`src/rtl/elev_call_panel.sv`:
```
`default_nettype none
// ============================================================================
//  Module      : elev_call_panel
//  Description : Floor-call request panel for the elevator controller.
//                Synchronises the raw call buttons, latches the pending calls
//                and dispatches them one at a time in SCAN order. Each target
//                is held as a one-hot floorBtn until the car arrives with the
//                door open.
//                Optional feature macro: ELEV_PANEL_LAMP_EN adds the lampOut
//                port, which drives the per-floor call lamps.
//  Revision    : 1.0 - initial release
// ============================================================================
module elev_call_panel #(
    parameter  int NUM_FLOORS   = 4,
    parameter  int DWELL_CYCLES = 2,
    localparam int FLW          = (NUM_FLOORS > 1) ? $clog2(NUM_FLOORS) : 1
) (
    input  logic                  clk,
    input  logic                  rst,
    input  logic [NUM_FLOORS-1:0] btnRaw,
    input  logic [FLW-1:0]        floorSel,
    input  logic                  door,
    output logic [NUM_FLOORS-1:0] floorBtn,
    output logic [NUM_FLOORS-1:0] pendReq,
    output logic                  busy,
    output logic                  dir
`ifdef ELEV_PANEL_LAMP_EN
    ,
    output logic [NUM_FLOORS-1:0] lampOut
`endif
);

    localparam int CW = (DWELL_CYCLES > 1) ? $clog2(DWELL_CYCLES) : 1;

    typedef enum logic [1:0] {
        IDLE     = 2'd0,
        DISPATCH = 2'd1,
        TRAVEL   = 2'd2,
        DWELL    = 2'd3
    } state_t;

    state_t                  state, state_next;
    logic [NUM_FLOORS-1:0]   sync1, sync2, sync3;
    logic [NUM_FLOORS-1:0]   press_edge, here_mask, eff_pend;
    logic [NUM_FLOORS-1:0]   clr_mask, pend_next, btn_next;
    logic [FLW-1:0]          tgt, tgt_next, sel_tgt, up_idx, dn_idx;
    logic                    dir_next, sel_dir, up_found, dn_found, here_pend;
    logic [CW-1:0]           dwell_cnt, dwell_next;

    function automatic logic [NUM_FLOORS-1:0] onehot(input logic [FLW-1:0] f);
        onehot = '0;
        for (int i = 0; i < NUM_FLOORS; i++) begin
            if (FLW'(i) == f) onehot[i] = 1'b1;
        end
    endfunction

    // Two-flop synchronizer plus a third stage remembering the previous level for edge detection
    always_ff @(posedge clk or posedge rst) begin
        if (rst) begin
            sync1 <= '0;
            sync2 <= '0;
            sync3 <= '0;
        end else begin
            sync1 <= btnRaw;
            sync2 <= sync1;
            sync3 <= sync2;
        end
    end

    // A call at the car's own floor with the door open is already served, so it is masked out
    assign press_edge = sync2 & ~sync3;
    assign here_mask  = door ? onehot(floorSel) : '0;
    assign eff_pend   = pendReq & ~here_mask;
    assign here_pend  = |(eff_pend & onehot(floorSel));
    assign busy       = (state != IDLE);

    // SCAN target choice: nearest call strictly ahead, otherwise reverse and take the nearest behind
    always_comb begin
        up_found = 1'b0;
        up_idx   = '0;
        dn_found = 1'b0;
        dn_idx   = '0;
        for (int i = NUM_FLOORS - 1; i >= 0; i--) begin
            if (eff_pend[i] && (FLW'(i) > floorSel)) begin
                up_found = 1'b1;
                up_idx   = FLW'(i);
            end
        end
        for (int i = 0; i < NUM_FLOORS; i++) begin
            if (eff_pend[i] && (FLW'(i) < floorSel)) begin
                dn_found = 1'b1;
                dn_idx   = FLW'(i);
            end
        end
        sel_dir = dir;
        sel_tgt = floorSel;
        if (dir) begin
            if (up_found) begin
                sel_tgt = up_idx;
            end else begin
                sel_dir = 1'b0;
                if (!here_pend) sel_tgt = dn_idx;
            end
        end else begin
            if (dn_found) begin
                sel_tgt = dn_idx;
            end else begin
                sel_dir = 1'b1;
                if (!here_pend) sel_tgt = up_idx;
            end
        end
    end

    // Next-state logic: dispatch, wait for door close, wait for arrival, then dwell
    always_comb begin
        state_next = state;
        btn_next   = floorBtn;
        tgt_next   = tgt;
        dir_next   = dir;
        dwell_next = dwell_cnt;
        clr_mask   = '0;
        case (state)
            IDLE: begin
                btn_next = '0;
                clr_mask = here_mask;
                if (eff_pend != '0) begin
                    state_next = DISPATCH;
                    tgt_next   = sel_tgt;
                    dir_next   = sel_dir;
                    btn_next   = onehot(sel_tgt);
                end
            end
            DISPATCH: begin
                if (!door) state_next = TRAVEL;
            end
            TRAVEL: begin
                if (door && (floorSel == tgt)) begin
                    clr_mask   = onehot(tgt);
                    btn_next   = '0;
                    dwell_next = '0;
                    state_next = DWELL;
                end
            end
            DWELL: begin
                if (dwell_cnt == CW'(DWELL_CYCLES - 1)) begin
                    dwell_next = '0;
                    state_next = IDLE;
                end else begin
                    dwell_next = dwell_cnt + 1'b1;
                end
            end
            default: begin
                state_next = IDLE;
                btn_next   = '0;
            end
        endcase
        // a press for a floor being cleared on this edge is dropped with it
        pend_next = (pendReq | press_edge) & ~clr_mask;
    end

    // State, target, direction and pending-call registers
    always_ff @(posedge clk or posedge rst) begin
        if (rst) begin
            state     <= IDLE;
            floorBtn  <= '0;
            pendReq   <= '0;
            tgt       <= '0;
            dir       <= 1'b1;
            dwell_cnt <= '0;
        end else begin
            state     <= state_next;
            floorBtn  <= btn_next;
            pendReq   <= pend_next;
            tgt       <= tgt_next;
            dir       <= dir_next;
            dwell_cnt <= dwell_next;
        end
    end

`ifdef ELEV_PANEL_LAMP_EN
    // Call lamps show every pending call plus the floor currently being served
    always_ff @(posedge clk or posedge rst) begin
        if (rst) begin
            lampOut <= '0;
        end else begin
            lampOut <= pendReq | (busy ? onehot(tgt) : '0);
        end
    end
`endif

endmodule
`default_nettype wire

```
`config.mk`:
```
export PLATFORM = ihp-sg13g2
export DESIGN_NAME = elev_call_panel
export DESIGN_NICKNAME = d
export VERILOG_FILES = /design/src/rtl/elev_call_panel.sv
export SDC_FILE = /design/constraint.sdc
export NUM_CORES = 1
export LEC_CHECK = 0
export BUFFER_PORTS_ARGS = -buffer_cell sg13g2_buf_2
export CAP_MARGIN = 20
export CORE_MARGIN = 30
export CORE_UTILIZATION = 50
export CTS_CLUSTER_DIAMETER = 50
export DETAILED_ROUTE_END_ITERATION = 8
export PLACE_DENSITY_LB_ADDON = 0.1
export SLEW_MARGIN = 20
export SYNTH_ARGS = -nofsm -noshare
export SYNTH_HDL_FRONTEND = slang
export SYNTH_SLANG_ARGS = --single-unit
export TNS_END_PERCENT = 30
```
`constraint.sdc`:
```
create_clock -name clk -period 3.8 [get_ports clk]
set_clock_uncertainty 0.15 [all_clocks]
set_input_delay 0 -clock clk [delete_from_list [all_inputs] [get_ports clk]]
set_output_delay 0 -clock clk [all_outputs]
set_load 0.005 [all_outputs]
```
## Word level (Yosys, flattened, before mapping)

Index checks and enable logic that the tools add are counted.

- Add/sub/neg operators: 1
- $mul: 0
- Divide/modulo/power cells: 0
- Magnitude comparators: 6
- Equal/unequal tests: 17
- Shift-type cells: 0
- Multiplexer cells: 45
- Bitwise operators: 8
- Reductions and logical operators: 20

Operators with widths:

| kind | count |
|---|---|
| two-way mux 2 bit | 13 |
| two-way mux 1 bit | 24 |
| AND 4 bit | 4 |
| two-way mux 4 bit | 4 |
| case mux 4 bit (2 select lines) | 2 |
| equality test 2 bit, first input constant | 6 |
| NOT 4 bit | 3 |
| zero test 2 bit | 4 |
| != test 2 bit, second input constant | 4 |
| case mux 2 bit (4 select lines) | 1 |
| logical AND 1 bit | 7 |
| equality test 1 x 2 -> 1 bit, first input constant | 3 |
| AND reduction 2 bit | 3 |
| nonzero test 2 bit | 3 |
| equality test 2 bit, second input constant | 2 |
| greater-than comparator 2 bit, first input constant | 2 |
| less-than comparator 1 x 2 -> 1 bit, first input constant | 2 |
| bitwise OR 4 bit | 1 |
| AND reduction 4 bit | 1 |
| nonzero test 4 bit | 1 |
| OR reduction 4 bit | 1 |
| equality test 2 x 1 -> 1 bit, second input constant | 1 |
| equality test 2 bit | 1 |
| greater-than comparator 1 x 2 -> 1 bit, first input constant | 1 |
| other kinds (3) | 3 |

- Bits in registers: 26
- Latch bits: 0
- RAM bits: 0
- ROM bits: 0
- Input port bits: 9
- Output and inout bits: 10
- Logic and storage cells: 106
- Memories: 0

## Logic depth before layout (Yosys ltp)

- Word-level depth: 16
- Gate-level depth with buffers: 8
- Gate-level depth less buffers: 6

## Worst setup path after synthesis

OpenSTA, ideal clock, no wires.

- Path kind: flip-flop to flip-flop
- Start point: reg pendReq[2]
- End point: reg floorBtn[3]
- Library setup time: 117 ps
- Arrival time: 1,049 ps
- Required time: 3,533 ps
- Path slack: 2,484 ps
- Stages on the path, launching flop included: 8
- Buffers on the path: 1
- Clock period less this slack: 1,316 ps
- Cell sequence: dfrbpq_1 buf_2 mux2_1 a22oi_1 o21ai_1 a221oi_1 or3_1 a21o_1

- Longest elaborated chain between the ends: 11
- Elaborated cells between the ends (all ways): 21
- Classes of those cells: eq/ne: 1; mux: 14; bitwise: 2; reduce/logical: 4

RTL lines:

| element | RTL line | text |
|---|---|---|
| start, declared | 24 | `output logic [NUM_FLOORS-1:0] pendReq,` |
| start signal, assigned | 173 | `pendReq <= pend_next;` |
| AND 4 bit * | 73 | `assign eff_pend = pendReq & ~here_mask;` |
| logical AND 1 bit | 84 | `if (eff_pend[i] && (FLW'(i) > floorSel)) begin` |
| two-way mux 2 bit (2 in series) | 84 |  |
| two-way mux 2 bit | 109 | `if (!here_pend) sel_tgt = up_idx;` |
| two-way mux 2 bit | 105 | `if (dn_found) begin` |
| two-way mux 2 bit | 97 | `if (dir) begin` |
| equality test 2 bit | 53 | `if (FLW'(i) == f) onehot[i] = 1'b1;` |
| two-way mux 1 bit | 53 |  |
| two-way mux 4 bit * | 126 | `if (eff_pend != '0) begin` |
| case mux 4 bit (2 select lines) * | 122 | `case (state)` |
| end signal, assigned | 172 | `floorBtn <= btn_next;` |
| end, declared | 23 | `output logic [NUM_FLOORS-1:0] floorBtn,` |

Mark *: on every way between the ends. The rest lies on a longest branch, timed or not.
A chain may end at the register's enable or synchronous reset.

## Final worst setup path

Same ends and word-level chain as after synthesis.

==> results by group <==
GRT
  • First-pass GRT wire length: ~6.8 mm
  • Largest net degree at the start of global routing: 9
  • Antenna violations before repair: 0
  • Gr ovfl total: 0
  • Vias in the first global route: roughly 1100
  • GR Util All Layers: 3.52%

Synthesis
  • Largest cells by area after synthesis: dfrbpq_1 52%, a21oi_1 5.9%, o21ai_1 5.9%, nand2b_1 5.2%, nand2_1 3.9%
  • Sequential fraction of the synthesis area: between 50 and 60%
  • #FFs+latches synth: 26
  • Count of different cell masters after synthesis: 26
  • Synth Warn #: 1
  • Cell taking the most area after synthesis: dfrbpq_1
  • Syn nets: around 160
  • Most common flop cell mapped by yosys: dfrbpq_1
  • Mapped cell area: around 0.0024 mm2
  • Synth Area per Inst: around 16 um2
  • Synth top area share: between 50 and 60%
  • Syn Inst Count: roughly 150

Place
  • Post-Place Cells: approximately 170
  • Setup WS pre-CTS: ~2300 ps
  • Dpl hpwl: 3.31 mm
  • Final GP Congestion: 0.497
  • Port bufs: 18

STA
  • Max-fanout violation count: 0
  • PnR worst setup slack: roughly 2300 ps
  • Fmax: between 600 and 700 MHz
  • Min cycle time layout: approximately 1500 ps
  • Fin crit share: between 30% and 40%
  • Slew Viols, Final: 0
  • Final Hold Viols: 0
  • Slew @ Worst Pin: 227 ps
  • RSZ-0062 raised after global routing: no
  • Final setup vio count: 0
  • Relative slew margins: 90.9%
  • Setup TNS: 0 ps

Routing
  • Avg WL per Cell: approximately 23 um
  • Vias: 1130
  • Detailed Route WL: between 4 and 5 mm
  • DR WL Metal4: around 27 um
  • Wire length on Metal2: roughly 2.3 mm
  • Iteration-0 DRC Markers: 48
  • Vias per cell: between 6 and 7
  • Routed wl Metal3: around 2.0 mm
  • DR DRC count: 0
  • Post-route ant nets: 0
  • Detailed Routing Iterations Pass 1: 4

Clock tree
  • Clock sinks: 26
  • CTS Hold Buffers Added: 6
  • Root Driver: buf_4
  • H-tree levels: 2
  • CTS tree: built
  • Clock latency on the worst-skew pair: 200 ps
  • Post-CTS Resized: 0
  • TritonCTS buffer count: 5
  • CTS max path bufs: 2
  • Post-CTS setup buffers: 0
  • Clock slew at reported path FFs: approximately 50 ps

Power
  • P_int: roughly 0.62 mW
  • Sequential Power Share: between 50% and 60%
  • Combinational power share: approximately 28%
  • Sw Ratio: a little over a quarter
  • Pleak: around 130 nW
  • P per Cell Area: about 300 mW/mm2
  • Psw: 0.223 mW
  • Clock power frac: 12.9%
  • Peak supply drop: 3.27 mV

Critical path
  • CP startpoint kind: flip-flop
  • RR Endpoint: floorBtn[3]$_DFFE_PP0P_
  • R2R depth: 7
  • CP endpoint: floorBtn[3]$_DFFE_PP0P_
  • CP arrival: 1430 ps
  • Critical Path End Type: flip-flop
  • R2r setup slk: 2300 ps
  • Worst r2r src: pendReq[2]$_DFF_PP0_
  • Req. time, crit path: ~3700 ps
  • CP Class: reg -> reg
  • CP Max Fanout: 8
  • Critical Path Source: pendReq[2]$_DFF_PP0_

Floorplanning
  • Boundary Pins: 19
  • Cell Rows: 18
  • N_taps: 0
  • Die width: approximately 130 um
  • Die area: ~0.017 mm2
  • Core area: between 0.004 and 0.005 mm2
  • Initial core utilization: approximately 52%
  • Die Ht: ~130 um

Layout
  • Final net count: between 150 and 200
  • Layout cell share with drive strength beyond 1: 12.8%
  • Register area: roughly 0.0013 mm2
  • Finished Layout Cells: between 150 and 200
  • P&R area growth vs syn: 14.5%
  • Number of antenna diodes: 0
  • Fillers: about 260
  • Area occupied by multi-input gates: approximately 0.0010 mm2

Outcome
  • Status: finished clean

Hold path
  • Hold Path Class: reg -> reg

Run
  • Max-cap violations: 0
==> state kept, by name (all words and copies together), names as in the netlist <==
signal,count
dir,1
pendReq,4
sync3,4
floorBtn,4
state,2
dwell_cnt,1
tgt,2
sync1,4
sync2,4
==> cells in the final DEF, fill, tap and decap left out, types with 6 or more instances in the layout <==
master / instances
nor2b_1: 7
dfrbpq_1: 26
nor2_1: 10
o21ai_1: 16
nand2_1: 13
a21oi_1: 16
inv_1: 11
nand2b_1: 14
buf_2: 18
dlygate4sd3_1: 6
buf_1: 12
==> worst max-delay path, stage by stage, from the launching register on <==
cell      delay [ps]
dfrbpq_1         200
buf_1            160
mux2_1           150
a22oi_1          140
nand3b_1         140
a221oi_1         200
or3_1            160
a21o_1           100
==> layer usage <==
layer | GRT usage (%) | up-vias | share of wire [%]
Metal1 | - | 607 | -
Metal2 | 8.60 | 515 | 53
Metal3 | 5.79 | 8 | 47
Metal4 | 0 | 0 | 0.63
Metal5 | 0 | - | 0
==> kinds of logic (layout without fill, tap and decap cells) <==
kind of cell	after synthesis	count (layout)	synth area share, %
mux	3	3	2.22
flops	26	26	52.0
simple gates	61	61	22.1
buf+inv	17	52	5.12
compound gates	43	43	17.3
xor+xnor	2	2	1.19
==> how the worst min path moves through the flow <==
stage          cells past startpoint            endpoint          startpoint  slack (ps)
2_1_floorplan                      0  sync1[0]$_DFF_PP0_           btnRaw[0]        -120
3_3_place_gp                       1  sync1[1]$_DFF_PP0_           btnRaw[1]         -60
3_5_place_dp                       1  sync1[0]$_DFF_PP0_           btnRaw[0]         -60
4_1_cts                            0  sync2[0]$_DFF_PP0_  sync1[0]$_DFF_PP0_          40
5_1_grt                            0  sync2[0]$_DFF_PP0_  sync1[0]$_DFF_PP0_          40
6_report                           0  sync2[0]$_DFF_PP0_  sync1[0]$_DFF_PP0_          40
==> per-stage QoR <==
stage	hold WS (ps)	utilization [%]	cell area, um2	total power, mW
after global routing	42.8	59.2	2800	0.887
after CTS	44.0	59.2	2800	0.847
final	43.9	59.2	2800	0.839
after global placement	-59.0	55.4	2620	0.728
after detailed placement	-58.5	55.4	2620	0.734
after floorplan	-118	-	2450	0.654
==> cells in the mapped netlist (2+ instances only) <==
cell type	instances
dfrbpq_1	26
nor2_1	10
nand3b_1	2
a21oi_1	16
mux2_1	3
nand2b_1	14
a21o_1	4
nor2b_1	7
nand3_1	3
a221oi_1	2
nor3_1	3
o21ai_1	16
buf_1	6
inv_1	9
or2_1	3
xnor2_1	2
nand2_1	13
a22oi_1	5
==> final cells by class <==
type / count / share of cell area [%]
clock inverters: 2 / 0.388
repair buffers: 36 / 12.4
flip-flops and latches: 26 / 45.4
clock buffers: 5 / 2.59
multi-input cells: 109 / 37.4
inverters: 9 / 1.75
==> power groups by stage <==
stage               logic [mW]  registers (mW)  clock network (mW)
floorplan                0.170           0.484                   0
global placement         0.233           0.496                   0
detailed placement       0.236           0.497                   0
CTS                      0.242           0.493               0.113
global route             0.268           0.499               0.120
finish                   0.238           0.493               0.108
No activity file was read; power rests on OpenSTA's default activity.
